===== src/rtl/sr_ff_driver.sv =====
// Sequencer that walks an external SR flip-flop through a target bit pattern,
// one bit per DRIVE/CHECK pair, and counts cycles where the fed-back q
// disagrees with the internal model of what q should be.
//
// state | meaning
// ------+-----------------------------------------------------------
// IDLE  | waiting for start; err_cnt holds last result
// DRIVE | sr carries the excitation code for pattern[idx]
// CHECK | sr back to 00; q_fb compared with model bit at next edge
// FIN   | one-cycle done pulse, then back to IDLE
module sr_ff_driver #(
    parameter int WIDTH = 8
) (
    input  logic             clk,
    input  logic             rst,
    input  logic             start,
    input  logic [WIDTH-1:0] pattern,
    output logic [1:0]       sr,
    input  logic             q_fb,
    output logic             busy,
    output logic             done,
    output logic [3:0]       err_cnt
);
    localparam int IW = (WIDTH > 1) ? $clog2(WIDTH) : 1;
    localparam logic [IW-1:0] LAST_IDX = IW'(WIDTH - 1);

    typedef enum logic [1:0] {
        IDLE  = 2'd0,
        DRIVE = 2'd1,
        CHECK = 2'd2,
        FIN   = 2'd3
    } state_t;

    state_t           state_q, state_d;
    logic [1:0]       sr_q, sr_d;
    logic             m_q, m_d;
    logic [IW-1:0]    idx_q, idx_d;
    logic [3:0]       err_q, err_d;
    logic [WIDTH-1:0] pat_q, pat_d;
    logic [IW-1:0]    idx_nxt;

    // {S,R} needed to move q from m to t; S and R are never both set.
    function automatic logic [1:0] excite(input logic m, input logic t);
        return {t & ~m, m & ~t};
    endfunction

    assign idx_nxt = idx_q + IW'(1);

    // State, command and bookkeeping registers.
    always_ff @(posedge clk or posedge rst) begin
        if (rst) begin
            state_q <= IDLE;
            sr_q    <= 2'b00;
            m_q     <= 1'b0;
            idx_q   <= '0;
            err_q   <= 4'd0;
            pat_q   <= '0;
        end else begin
            state_q <= state_d;
            sr_q    <= sr_d;
            m_q     <= m_d;
            idx_q   <= idx_d;
            err_q   <= err_d;
            pat_q   <= pat_d;
        end
    end

    // Next-state logic; sr defaults to 00 so only DRIVE entry can excite.
    always_comb begin
        state_d = state_q;
        sr_d    = 2'b00;
        m_d     = m_q;
        idx_d   = idx_q;
        err_d   = err_q;
        pat_d   = pat_q;
        unique case (state_q)
            IDLE: begin
                if (start) begin
                    pat_d   = pattern;
                    err_d   = 4'd0;
                    idx_d   = '0;
                    sr_d    = excite(m_q, pattern[0]);
                    state_d = DRIVE;
                end
            end
            DRIVE: begin
                m_d     = pat_q[idx_q];
                state_d = CHECK;
            end
            CHECK: begin
                if ((q_fb != m_q) && (err_q != 4'hF)) begin
                    err_d = err_q + 4'd1;
                end
                if (idx_q == LAST_IDX) begin
                    state_d = FIN;
                end else begin
                    idx_d   = idx_nxt;
                    sr_d    = excite(m_q, pat_q[idx_nxt]);
                    state_d = DRIVE;
                end
            end
            FIN: begin
                state_d = IDLE;
            end
            default: begin
                state_d = IDLE;
            end
        endcase
    end

    assign sr      = sr_q;
    assign busy    = (state_q != IDLE);
    assign done    = (state_q == FIN);
    assign err_cnt = err_q;

endmodule


===== config.mk =====
export PLATFORM = ihp-sg13g2
export DESIGN_NAME = sr_ff_driver
export DESIGN_NICKNAME = d
export VERILOG_FILES = /design/src/rtl/sr_ff_driver.sv
export SDC_FILE = /design/constraint.sdc
export NUM_CORES = 1
export LEC_CHECK = 0
export ABC_AREA = 1
export BUFFER_PORTS_ARGS = -buffer_cell sg13g2_buf_2
export CELL_PAD_IN_SITES_DETAIL_PLACEMENT = 0
export CELL_PAD_IN_SITES_GLOBAL_PLACEMENT = 1
export CORE_MARGIN = 25
export CORE_UTILIZATION = 39
export CTS_CLUSTER_DIAMETER = 120
export DETAILED_ROUTE_END_ITERATION = 10
export MAX_ROUTING_LAYER = Metal4
export PLACE_DENSITY = 0.76
export REMOVE_ABC_BUFFERS = 1
export SLEW_MARGIN = 20
export SYNTH_ARGS = -nofsm -noshare
export SYNTH_HDL_FRONTEND = slang
export SYNTH_SLANG_ARGS = --single-unit

===== constraint.sdc =====
create_clock -name clk -period 0.83 [get_ports clk]
set_input_delay 0 -clock clk [delete_from_list [all_inputs] [get_ports clk]]
set_output_delay 0 -clock clk [all_outputs]
set_load 0.02 [all_outputs]

Word level (Yosys, flattened, before mapping):

Cells that the tools add are included.
W data, S select, Z words.

* eq/ne operators: 9
* bitwise logic cells: 7
* reductions and logical operators: 7
* add/sub/neg operators: 2
* magnitude comparators: 2
* muxes and demuxes: 16

Operators with widths (count)
* $lt A3 B4 Y1 const B: 2
* $mux W2: 4
* $mux W4: 2
* $pmux W2 S4: 1
* $pmux W4 S2: 1
* $bmux W1 S3: 2
* $mux W3: 2
* $ne A2 B2 Y1 const B: 3
* $pmux W3 S2: 1
* $reduce_and A3 Y1: 2
* $add A4 B1 Y4 const B: 1
* $and A1 B1 Y1: 4
* $eq A2 B2 Y1 const B: 2
* $ne A4 B4 Y1 const B: 1
* $pmux W2 S2: 1
* $reduce_bool A2 Y1: 2
* $add A3 B1 Y3 const B: 1
* $eq A3 B3 Y1 const B: 1
* $not A1 Y1: 3
* $eq A2 B1 Y1 const B: 1
* $logic_not A2 Y1: 1
* $mux W1: 2
* $reduce_and A2 Y1: 1
* $logic_and A1 B1 Y1: 1
* $ne A1 B1 Y1: 1

* output and inout port bits: 8
* input port bits: 12
* word-level logic and storage cells: 49
* register bits after elaboration: 20

Depth between registers and ports, before layout:

Gate-level depths: netlist of run 1.

* word-level depth: 7
* depth in mapped cells: 8
* gate-level depth less buffers: 8

Worst setup path before layout of run 1:

OpenSTA, ideal clock, no wires.

* path type: register -> register
* from: reg err_q[0], in the netlist err_cnt[0]
* to: reg err_q[0], in the netlist err_cnt[0]
* library setup time: 0.119 ns
* arrival time: 0.752 ns
* stages on the path, launching flop included: 8
* setup slack: -0.041 ns
* clock period less this slack: 0.871 ns
* cells stage by stage: dfrbpq_1 nand2_2 inv_1 nand2_1 o21ai_1 nand2_2 nand2_1 nand2_1

* word-level cells in the longest chain between the ends: 4
* elaborated cells between the ends (all ways): 7

RTL lines
* start, declared: RTL line 38 `logic [3:0] err_q, err_d;`
* start signal, assigned: RTL line 63 `err_q <= err_d;`
* parallel branches: the longest is 4 deep, another holds $add A4 B1 Y4

Several ways; the timed one is not identified. The select of a mux whose other input is x is not followed.
A chain may end at the register's enable or synchronous reset.

Final worst setup path of run 1:

* from: reg state_q[0]
* to: reg err_q[1], in the netlist err_cnt[1]

* word-level cells in the longest chain between the ends: 3
* elaborated cells between the ends (all ways): 7

RTL lines
* start, declared: RTL line 34 `state_t state_q, state_d;`
* start signal, assigned: RTL line 59 `state_q <= state_d;`
* $eq A2 B2 Y1 or $logic_not A2 Y1 (tied branches): RTL line 76 `unique case (state_q)`
* $ne A2 B2 Y1 (no source line) or $reduce_bool A2 Y1 (tied branches)
* $reduce_and A3 Y1 (no source line)

Several ways; a longest one is shown, not always the timed one.

==> flow_summary.toml, run 1 <==
[status]
status = "finished, violations left"
violations = "setup timing"

[synthesis]
synth_area_sq_mm = 0.00189
synth_top_area_share_pct = 51.8
synth_warnings = 1
netlist_instances = 124
synth_cell_type_count = 18
synth_ff_type = "dfrbpq_1"
synth.area.top_cells = "dfrbpq_1 (52%), nand2_1 (9.2%), nand3_1 (7.2%)"
synthTopCellsByCount = "nand2_1 (24), dfrbpq_1 (20), inv_1 (18), nand3_1 (15), nor2_1 (11)"
post-synth-top-count-cell = "nand2_1"
ys_ff_latch = 20
yosys.area.top_type = "dfrbpq_1"
synth-seq-area-share_pct = 51.8
syn_avg_cell_area_sq_um = 15.2

[floorplan]
pin_count = 20
dieArea_sq_mm = 0.0143
start_util_pct = 40.2
fp.dieW_microns = 120
fp-row-count = 18
die_h_microns = 120
fp.coreArea_sq_mm = 0.00470
taps = 0

[grt]
grt_use_metal4_pct = 0
track_usage_pct = 5.73
grt_use_metal2_pct = 11.6
grt_first_pass_wirelength_microns = 6390
first_global_vias = 1046
busiest_layer = "Metal2"
grt_remaining_overflow = 0
grt_max_degree = 9
antenna_found_initial = 0
use_metal3_pct = 5.65

[drt]
postRouteAntennaNets = 0
dr.pass1.iters = 4
routedWlPerCell_microns = 20.5
drt-initial-drc-count = 66
via_per_inst = 5.30
vias = 1007
drt_wl_total_microns = 3890
drc_errors = 0

[pwr]
powerDensity_mw_per_mm2 = 1550
total_power_mw = 4.06
ir_drop_mv = 18.5
leakage_nw = 141

[sta]
drv_fanout = 0
rsz0062_at_grt = "true"
setup_viol = 15
skew_ns = 0.00696
setup_tns_ns = -0.631
hold_slack_ns = 0.170
tightest_slew_ns = 0.203
worst_slew_margin_rel_pct = 91.9
fin_crit_sh_pct = 109
clock.fmax_ghz = 1.10
worst_slack_ns = -0.0786
drv_slew = 0
period_minus_slack_ns = 0.909
hold_viol_final = 0

[clocking]
clk_latency_ns = 0.20
htree_num_levels = 2
clock-root-buffer = "buf_2"
clk_path_buf_depth = 2
numCtsBuffers = 5
clk_pin_slew_ns = 0.06
cts_tree = "built"
cts_sinks = 20

[placed_design]
gp_congestion = 0.588
portBuffers = 19
dp.cells = 169
place_area_sq_mm = 0.00226
dp_hpwl_microns = 3000

[worst_setup_path]
end_kind = "flip-flop"
worst_path_largest_cell_delay_ns = 0.20
cp.buffers_inverters = 2
cp_max_fo = 4
critical_path.top_delay_family = "simple AND/OR/NAND/NOR gates"
cp.required_ns = 0.91
path_cells = "buf_2, nor2_2, o21ai_1, a21oi_2, o21ai_1, buf_2, nand2_2, nand2_1, nand2_1"
cpMaxStageDelayCell = "dfrbpq_2"
path_class = "flip-flop to flip-flop"
start_kind = "flip-flop"
critPathArrivalTime_ns = 0.99

[cells_and_area]
stdcell_count = 190
design_area_sq_mm = 0.00262
drive_above_1_share_pct = 33.2
area_growth_pct = 38.8
antennaDiodeCount = 0
nets = 204

[job]
maxCapViolCount = 0

[min_path]
hold_path_class = "primary input to flip-flop"
-- per-stage QoR --
step | util (%) | setup WS, ns
6_report | 55.8 | -0.0786
4_1_cts | 53.1 | -0.0494
5_1_grt | 55.8 | -0.135
3_3_place_gp | 48.0 | -0.0356
2_1_floorplan | - | -0.151
3_5_place_dp | 48.0 | -0.0649
-- per-layer routing --
layer	wire, microns	vias to the layer above
Metal3	1570	16
Metal4	75	0
Metal2	2240	434
Metal5	0	-
Metal1	-	557
-- layout by cell type (no fill, tap or decap) --
| cell | n |
|---|---|
| inv_1 | 14 |
| buf_8 | 3 |
| dlygate4sd3_1 | 9 |
| a21oi_2 | 3 |
| nor2_1 | 5 |
| nand4_1 | 2 |
| nand3_1 | 15 |
| xnor2_1 | 1 |
| inv_4 | 1 |
| o21ai_1 | 8 |
| a21oi_1 | 4 |
| nand2_1 | 16 |
| a21o_1 | 1 |
| nor2_2 | 8 |
| dfrbpq_2 | 5 |
| nor3_1 | 2 |
| buf_1 | 26 |
| nand2_2 | 10 |
| inv_2 | 4 |
| nand2b_1 | 2 |
| dfrbpq_1 | 15 |
| mux2_1 | 7 |
| buf_2 | 29 |
-- report_power, final --
group	switching (mW)	internal [mW]
clock network	0.200	0.120
registers	0.217	1.86
logic	0.854	0.811
total	1.27	2.79
-- worst min-delay path: cells and delay by family --
kind                   cells  cell delay (ns)
AOI/OAI and AO/OA          1             0.04
and+or+nand+nor            2             0.10
buffers and inverters      3             0.20
-- state kept, by name, indices dropped and copies added (netlist names) --
register / flops
err_cnt: 4
idx_q: 3
m_q: 1
pat_q: 8
sr: 2
state_q: 2
-- layout make-up --
cell class	count	area, sq um
Inverter	19	116
Sequential cell	20	989
Multi-Input combinational cell	84	849
Fill cell	296	2080
Clock buffer	5	45.4
Timing Repair Buffer	62	624
-- final timing paths --
check,start,to,cells past startpoint,slack (ns)
min,start,pat_q[0],6,0.17
min reg2reg,m_q,sr[1],1,0.25
max reg2reg,state_q[0],err_cnt[1],9,-0.08
max in group asynchronous,rst,m_q,3,0.55
max,state_q[0],err_cnt[1],9,-0.08
min in group asynchronous,rst,err_cnt[1],3,0.23
-- repair_timing --
item                       CTS  global route
setup buffers                2             5
gates resized for setup      9            23
hold buffers                 9             0
pin swaps                    3            10
hold endpoints to repair    10             0
setup endpoints to repair   17            18
-- cells by family after synthesis --
logic type	count (synthesis)	share of synthesized area, %
AO/OA/AOI/OAI	16	8.16
XOR/XNOR	1	0.768
buffers and inverters	20	6.53
flip-flops	20	51.8
multiplexers	7	6.72
AND/OR/NAND/NOR	60	26.0
Note: power is estimated with default switching activity, not from simulation.
==> inputs of run 2 (changes only) <==
- BUFFER_PORTS_ARGS: -buffer_cell sg13g2_buf_2 -> not set
- CORE_UTILIZATION: 39 -> 40
- DONT_BUFFER_PORTS: not set -> 1
- PLACE_DENSITY: 0.76 -> 0.71
==> run 2 against run 1 <==
The flow still finishes with violations (setup timing). Hold slack got worse by 0.11 ns. Flip-flop and latch count did not move. Routed wire length fell by 0.23%. Non-clock buffer count fell by 11. Clock skew fell by 0.00060 ns. Final area fell by 0.48%. Die area fell by 1.5%. Global-route usage fell by 0.18 points. Clock power barely moved. Via count fell by 1.4%. Register-to-register slack improved by 0.03 ns. Critical path type unchanged. Critical endpoint is now sr[0].
==> flow_summary.toml, run 2 (same netlist as run 1, synthesis figures left out) <==
[sta]
hold_viol_final = 0
fin_crit_sh_pct = 106
rsz0062_at_grt = "true"
drv_slew = 0
skew_ns = 0.00636
setup_viol = 9
drv_fanout = 0
tightest_slew_ns = 0.201
clock.fmax_ghz = 1.14
worst_slack_ns = -0.0463
period_minus_slack_ns = 0.876
worst_slew_margin_rel_pct = 92.0
setup_tns_ns = -0.198

[grt]
grt_first_pass_wirelength_microns = 6140
antenna_found_initial = 0
grt_remaining_overflow = 0
first_global_vias = 976
track_usage_pct = 5.55
grt_max_degree = 9

[status]
violations = "setup timing"
status = "finished, violations left"

[floorplan]
dieArea_sq_mm = 0.0141
die_h_microns = 119
fp-row-count = 17
taps = 0
fp.coreArea_sq_mm = 0.00438
pin_count = 20
start_util_pct = 43.2
fp.dieW_microns = 119

[worst_setup_path]
rrSetupSlack_ns = -0.05
r2r_end = "sr[0]"
reg2reg_from = "idx_q[0]"
start_kind = "flip-flop"
cp_max_fo = 6
path_class = "flip-flop to flip-flop"
cp-startpoint = "idx_q[0]"
critPathArrivalTime_ns = 0.95
end_kind = "flip-flop"
cp.required_ns = 0.90
ff2ff_path_depth = 6

[cells_and_area]
design_area_sq_mm = 0.00261
fill_cells = 253
finalCoreUtilization_pct = 59.6
area_growth_pct = 38.1
largest_register_ffs = 8
antennaDiodeCount = 0
regMostFlops = "pat_q"
final_common_cell = "buf_1"
regArea_sq_um = 992
nets = 193
most-common-layout-cells = "buf_1 (30), nand2_2 (15), nand3_1 (15), inv_1 (13), dfrbpq_1 (13)"
drive_above_1_share_pct = 30.7
multi_input_area_sq_um = 864

[pwr]
ir_drop_mv = 18.5
leakage_nw = 126
powerDensity_mw_per_mm2 = 1640
total_power_mw = 4.28

[clocking]
clk_latency_ns = 0.19
cts_tree = "built"
numCtsBuffers = 5
clock-root-buffer = "buf_2"
clk_path_buf_depth = 2
clk_pin_slew_ns = 0.06
cts_sinks = 20
htree_num_levels = 2

[min_path]
hold_path_class = "primary input to async pin"

[placed_design]
dp_hpwl_microns = 2890
gp_congestion = 0.594
place_area_sq_mm = 0.00214
portBuffers = 0

[drt]
via_per_inst = 5.55
drt_wl_total_microns = 3890
drt-initial-drc-count = 101
routedWlPerCell_microns = 21.7
vias = 993
dr.pass1.iters = 4
drc_errors = 0
postRouteAntennaNets = 0

[job]
maxCapViolCount = 0
-- run 2: changes by cell type in the layout (fill, tap and decap cells not counted), sizes merged --
cell | previous run | this run
buf | 58 | 47
-- run 2: through the flow --
step / hold WS, ns / instances / worst slack (ns)
global route: 0.0516 / 179 / -0.104
finish: 0.0638 / 179 / -0.0463
global placement: 0.128 / 154 / -0.0201
detailed placement: 0.130 / 154 / -0.0720
floorplan: 0.112 / 123 / -0.151
CTS: 0.0647 / 176 / -0.0301
-- run 2: timing repair --
action                     CTS  global route
hold buffers                 9             0
setup buffers                8             6
setup endpoints to repair   17            18
hold endpoints to repair    11             0
gates resized for setup     10            30
pin swaps                    9            15
-- run 2: how the worst max path moves through the flow --
stage	endpoint	slack, ns	depth (start not counted)
after floorplan	idx_q[0]	-0.15	6
after global placement	err_cnt[1]	-0.02	7
after detailed placement	idx_q[0]	-0.07	6
after CTS	sr[0]	-0.03	8
after global routing	sr[0]	-0.10	8
final	sr[0]	-0.05	6
-- run 2: where the power goes --
part / switching, mW / internal [mW]
Sequential: 0.238 / 1.87
Combinational: 0.912 / 0.938
Clock: 0.199 / 0.120
Total: 1.35 / 2.93
-- run 2: final cells by class --
class | instances | share of cell area (%)
clock buffer | 5 | 1.74
timing repair buffer | 51 | 22.5
multi-input combinational | 84 | 33.1
inverter | 19 | 4.66
sequential | 20 | 38.0
-- run 2: worst max-delay path: stages (launching register included) --
cell and delay (ns):
dfrbpq_2 0.25, nand2_2 0.07, xnor2_1 0.14, nand2b_2 0.14, nand2_2 0.04, nand2_2 0.05, a21oi_2 0.07
-- run 2: per-layer routing --
layer / part of all wire [%] / vias up / wire length (microns) / track usage [%]
Metal5: 0 / - / 0 / -
Metal4: 1.7 / 0 / 65 / 0
Metal3: 40 / 14 / 1550 / 6.02
Metal2: 58 / 445 / 2270 / 10.5
Metal1: - / 534 / - / -
==> inputs of run 3 (changes only) <==
- CTS_CLUSTER_DIAMETER: 120 -> not set
- MAX_ROUTING_LAYER: Metal4 -> not set
- PLACE_DENSITY: 0.71 -> not set
- PLACE_DENSITY_LB_ADDON: not set -> 0.1
==> run 3 against run 2 <==
The flow still finishes with violations (setup timing). First-iteration DRC count decreased by 47%. Highest routed layer unchanged. Critical path type unchanged. Final area decreased by 1.3%. Clock skew decreased by 0.00075 ns. Critical endpoint is now err_cnt[1]. Register-to-register slack got worse by 0.03 ns. Sequential power about the same. Maximum frequency decreased by 3.3%. Die area unchanged.
==> flow_summary.toml, run 3 (same netlist as run 1, synthesis figures left out) <==
[sta]
skew_ns = 0.00561
drv_fanout = 0
worst_slack_ns = -0.0763
setup_viol = 13
drv_slew = 0
period_minus_slack_ns = 0.906
clock.fmax_ghz = 1.10
hold_slack_ns = 0.110
rsz0062_at_grt = "true"
tightest_slew_ns = 0.249
fin_crit_sh_pct = 109
worst_slew_margin_rel_pct = 90.1
hold_viol_final = 0

[cells_and_area]
area_growth_pct = 36.3
largest_register_ffs = 8
nets = 191
antennaDiodeCount = 0
drive_above_1_share_pct = 26.6
finalCoreUtilization_pct = 58.8
regMostFlops = "pat_q"
most-common-layout-cells = "buf_1 (28), dfrbpq_1 (17), nand2_1 (16), nand3_1 (15), inv_1 (14)"
final_common_cell = "buf_1"

[drt]
dr.pass1.iters = 4
postRouteAntennaNets = 0
drt_wl_total_microns = 3880
routed.top_layer = "Metal4"
wl_metal2_microns = 2210
drc_errors = 0
via_per_inst = 5.32
vias = 942
drt-initial-drc-count = 54
metal3_length_microns = 1620
wl_metal4_microns = 51
routedWlPerCell_microns = 21.9

[placed_design]
portBuffers = 0
dp_hpwl_microns = 2890
gp_congestion = 0.494

[worst_setup_path]
cp.depth = 9
ff2ff_path_depth = 9
critical_path.top_delay_family = "compound AO/OA/AOI/OAI gates"
worst_path_largest_cell_delay_ns = 0.22
cp_max_fo = 4
critPathArrivalTime_ns = 0.98
path_class = "flip-flop to flip-flop"
reg2reg_from = "state_q[1]"
r2r_end = "err_cnt[1]"
end_kind = "flip-flop"
cp.required_ns = 0.91
rrSetupSlack_ns = -0.08
path_cells = "buf_8, inv_4, nor2_2, o21ai_1, a21oi_2, o21ai_1, nand2_2, nand2_1, nand2_1"
cpMaxStageDelayCell = "dfrbpq_2"
endpoint = "err_cnt[1]"
start_kind = "flip-flop"
cp-startpoint = "state_q[1]"
cp.buffers_inverters = 2

[pwr]
total_power_mw = 4.20
powerDensity_mw_per_mm2 = 1630
leakage_nw = 128
ir_drop_mv = 6.56

[clocking]
cts_sinks = 20
clk_pin_slew_ns = 0.06
numCtsBuffers = 5
clk_path_buf_depth = 2
cts_tree = "built"
htree_num_levels = 2
clk_latency_ns = 0.20
clock-root-buffer = "buf_2"

[grt]
first_global_vias = 993
antenna_found_initial = 0
grt_first_pass_wirelength_microns = 5950
track_usage_pct = 3.90
grt_remaining_overflow = 0
grt_max_degree = 9

[floorplan]
taps = 0
start_util_pct = 43.2
fp-row-count = 17
dieArea_sq_mm = 0.0141
pin_count = 20
fp.coreArea_sq_mm = 0.00438
die_h_microns = 119
fp.dieW_microns = 119

[min_path]
hold_path_class = "primary input to flip-flop"

[job]
maxCapViolCount = 0

[status]
violations = "setup timing"
status = "finished, violations left"
[run 3: cell types whose count changed in the layout (fill, tap and decap cells not counted), sizes merged]
cell,previous run,this run
buf,47,45
[run 3: stage by stage]
step | TNS [ns] | cells | setup slack (ns) | cell area [sq um]
2_1_floorplan | -1.34 | 123 | -0.151 | 1880
3_3_place_gp | -0.219 | 157 | -0.0308 | 2190
3_5_place_dp | -0.455 | 157 | -0.0787 | 2190
4_1_cts | -0.407 | 174 | -0.0753 | 2460
5_1_grt | -1.60 | 177 | -0.157 | 2580
6_report | -0.503 | 177 | -0.0763 | 2580
[run 3: final cells by class]
class                      instances  area, sq um
fill                             249         1800
timing repair buffer              49          575
clock buffer                       5         45.4
inverter                          19          116
multi-input combinational         84          855
sequential                        20          985
[run 3: worst min-delay path by stage]
stage	end	depth (start not counted)	slack, ns	from
final	err_cnt[3]	5	0.11	q_fb
after global placement	pat_q[0]	2	0.13	pattern[0]
after CTS	err_cnt[3]	5	0.1	q_fb
after detailed placement	pat_q[0]	2	0.13	pattern[0]
after floorplan	pat_q[0]	2	0.11	pattern[0]
after global routing	err_cnt[3]	5	0.10	q_fb
[run 3: layer usage]
layer   track usage, %  vias to the layer above
Metal2            9.31                      406
Metal1               -                      526
Metal5               0                        -
Metal4               0                        0
Metal3            6.61                       10
[run 3: report_power, final]
group	switching (mW)	internal, mW	total (mW)
clock network	0.206	0.120	0.327
registers	0.221	1.85	2.08
logic	0.910	0.888	1.80
[run 3: what timing repair did]
action,in CTS,in global routing
endpoints found under the setup margin,18,18
hold endpoints to repair,11,0
setup buffers,4,4
resized for setup,14,19
pin swaps,4,8
hold buffers,9,0
[run 3: tightest hold or removal path: stages]
cell     delay, ns
inv_1         0.04
a21oi_2       0.07
buf_1         0.07
a21oi_2       0.06
nor2_2        0.04
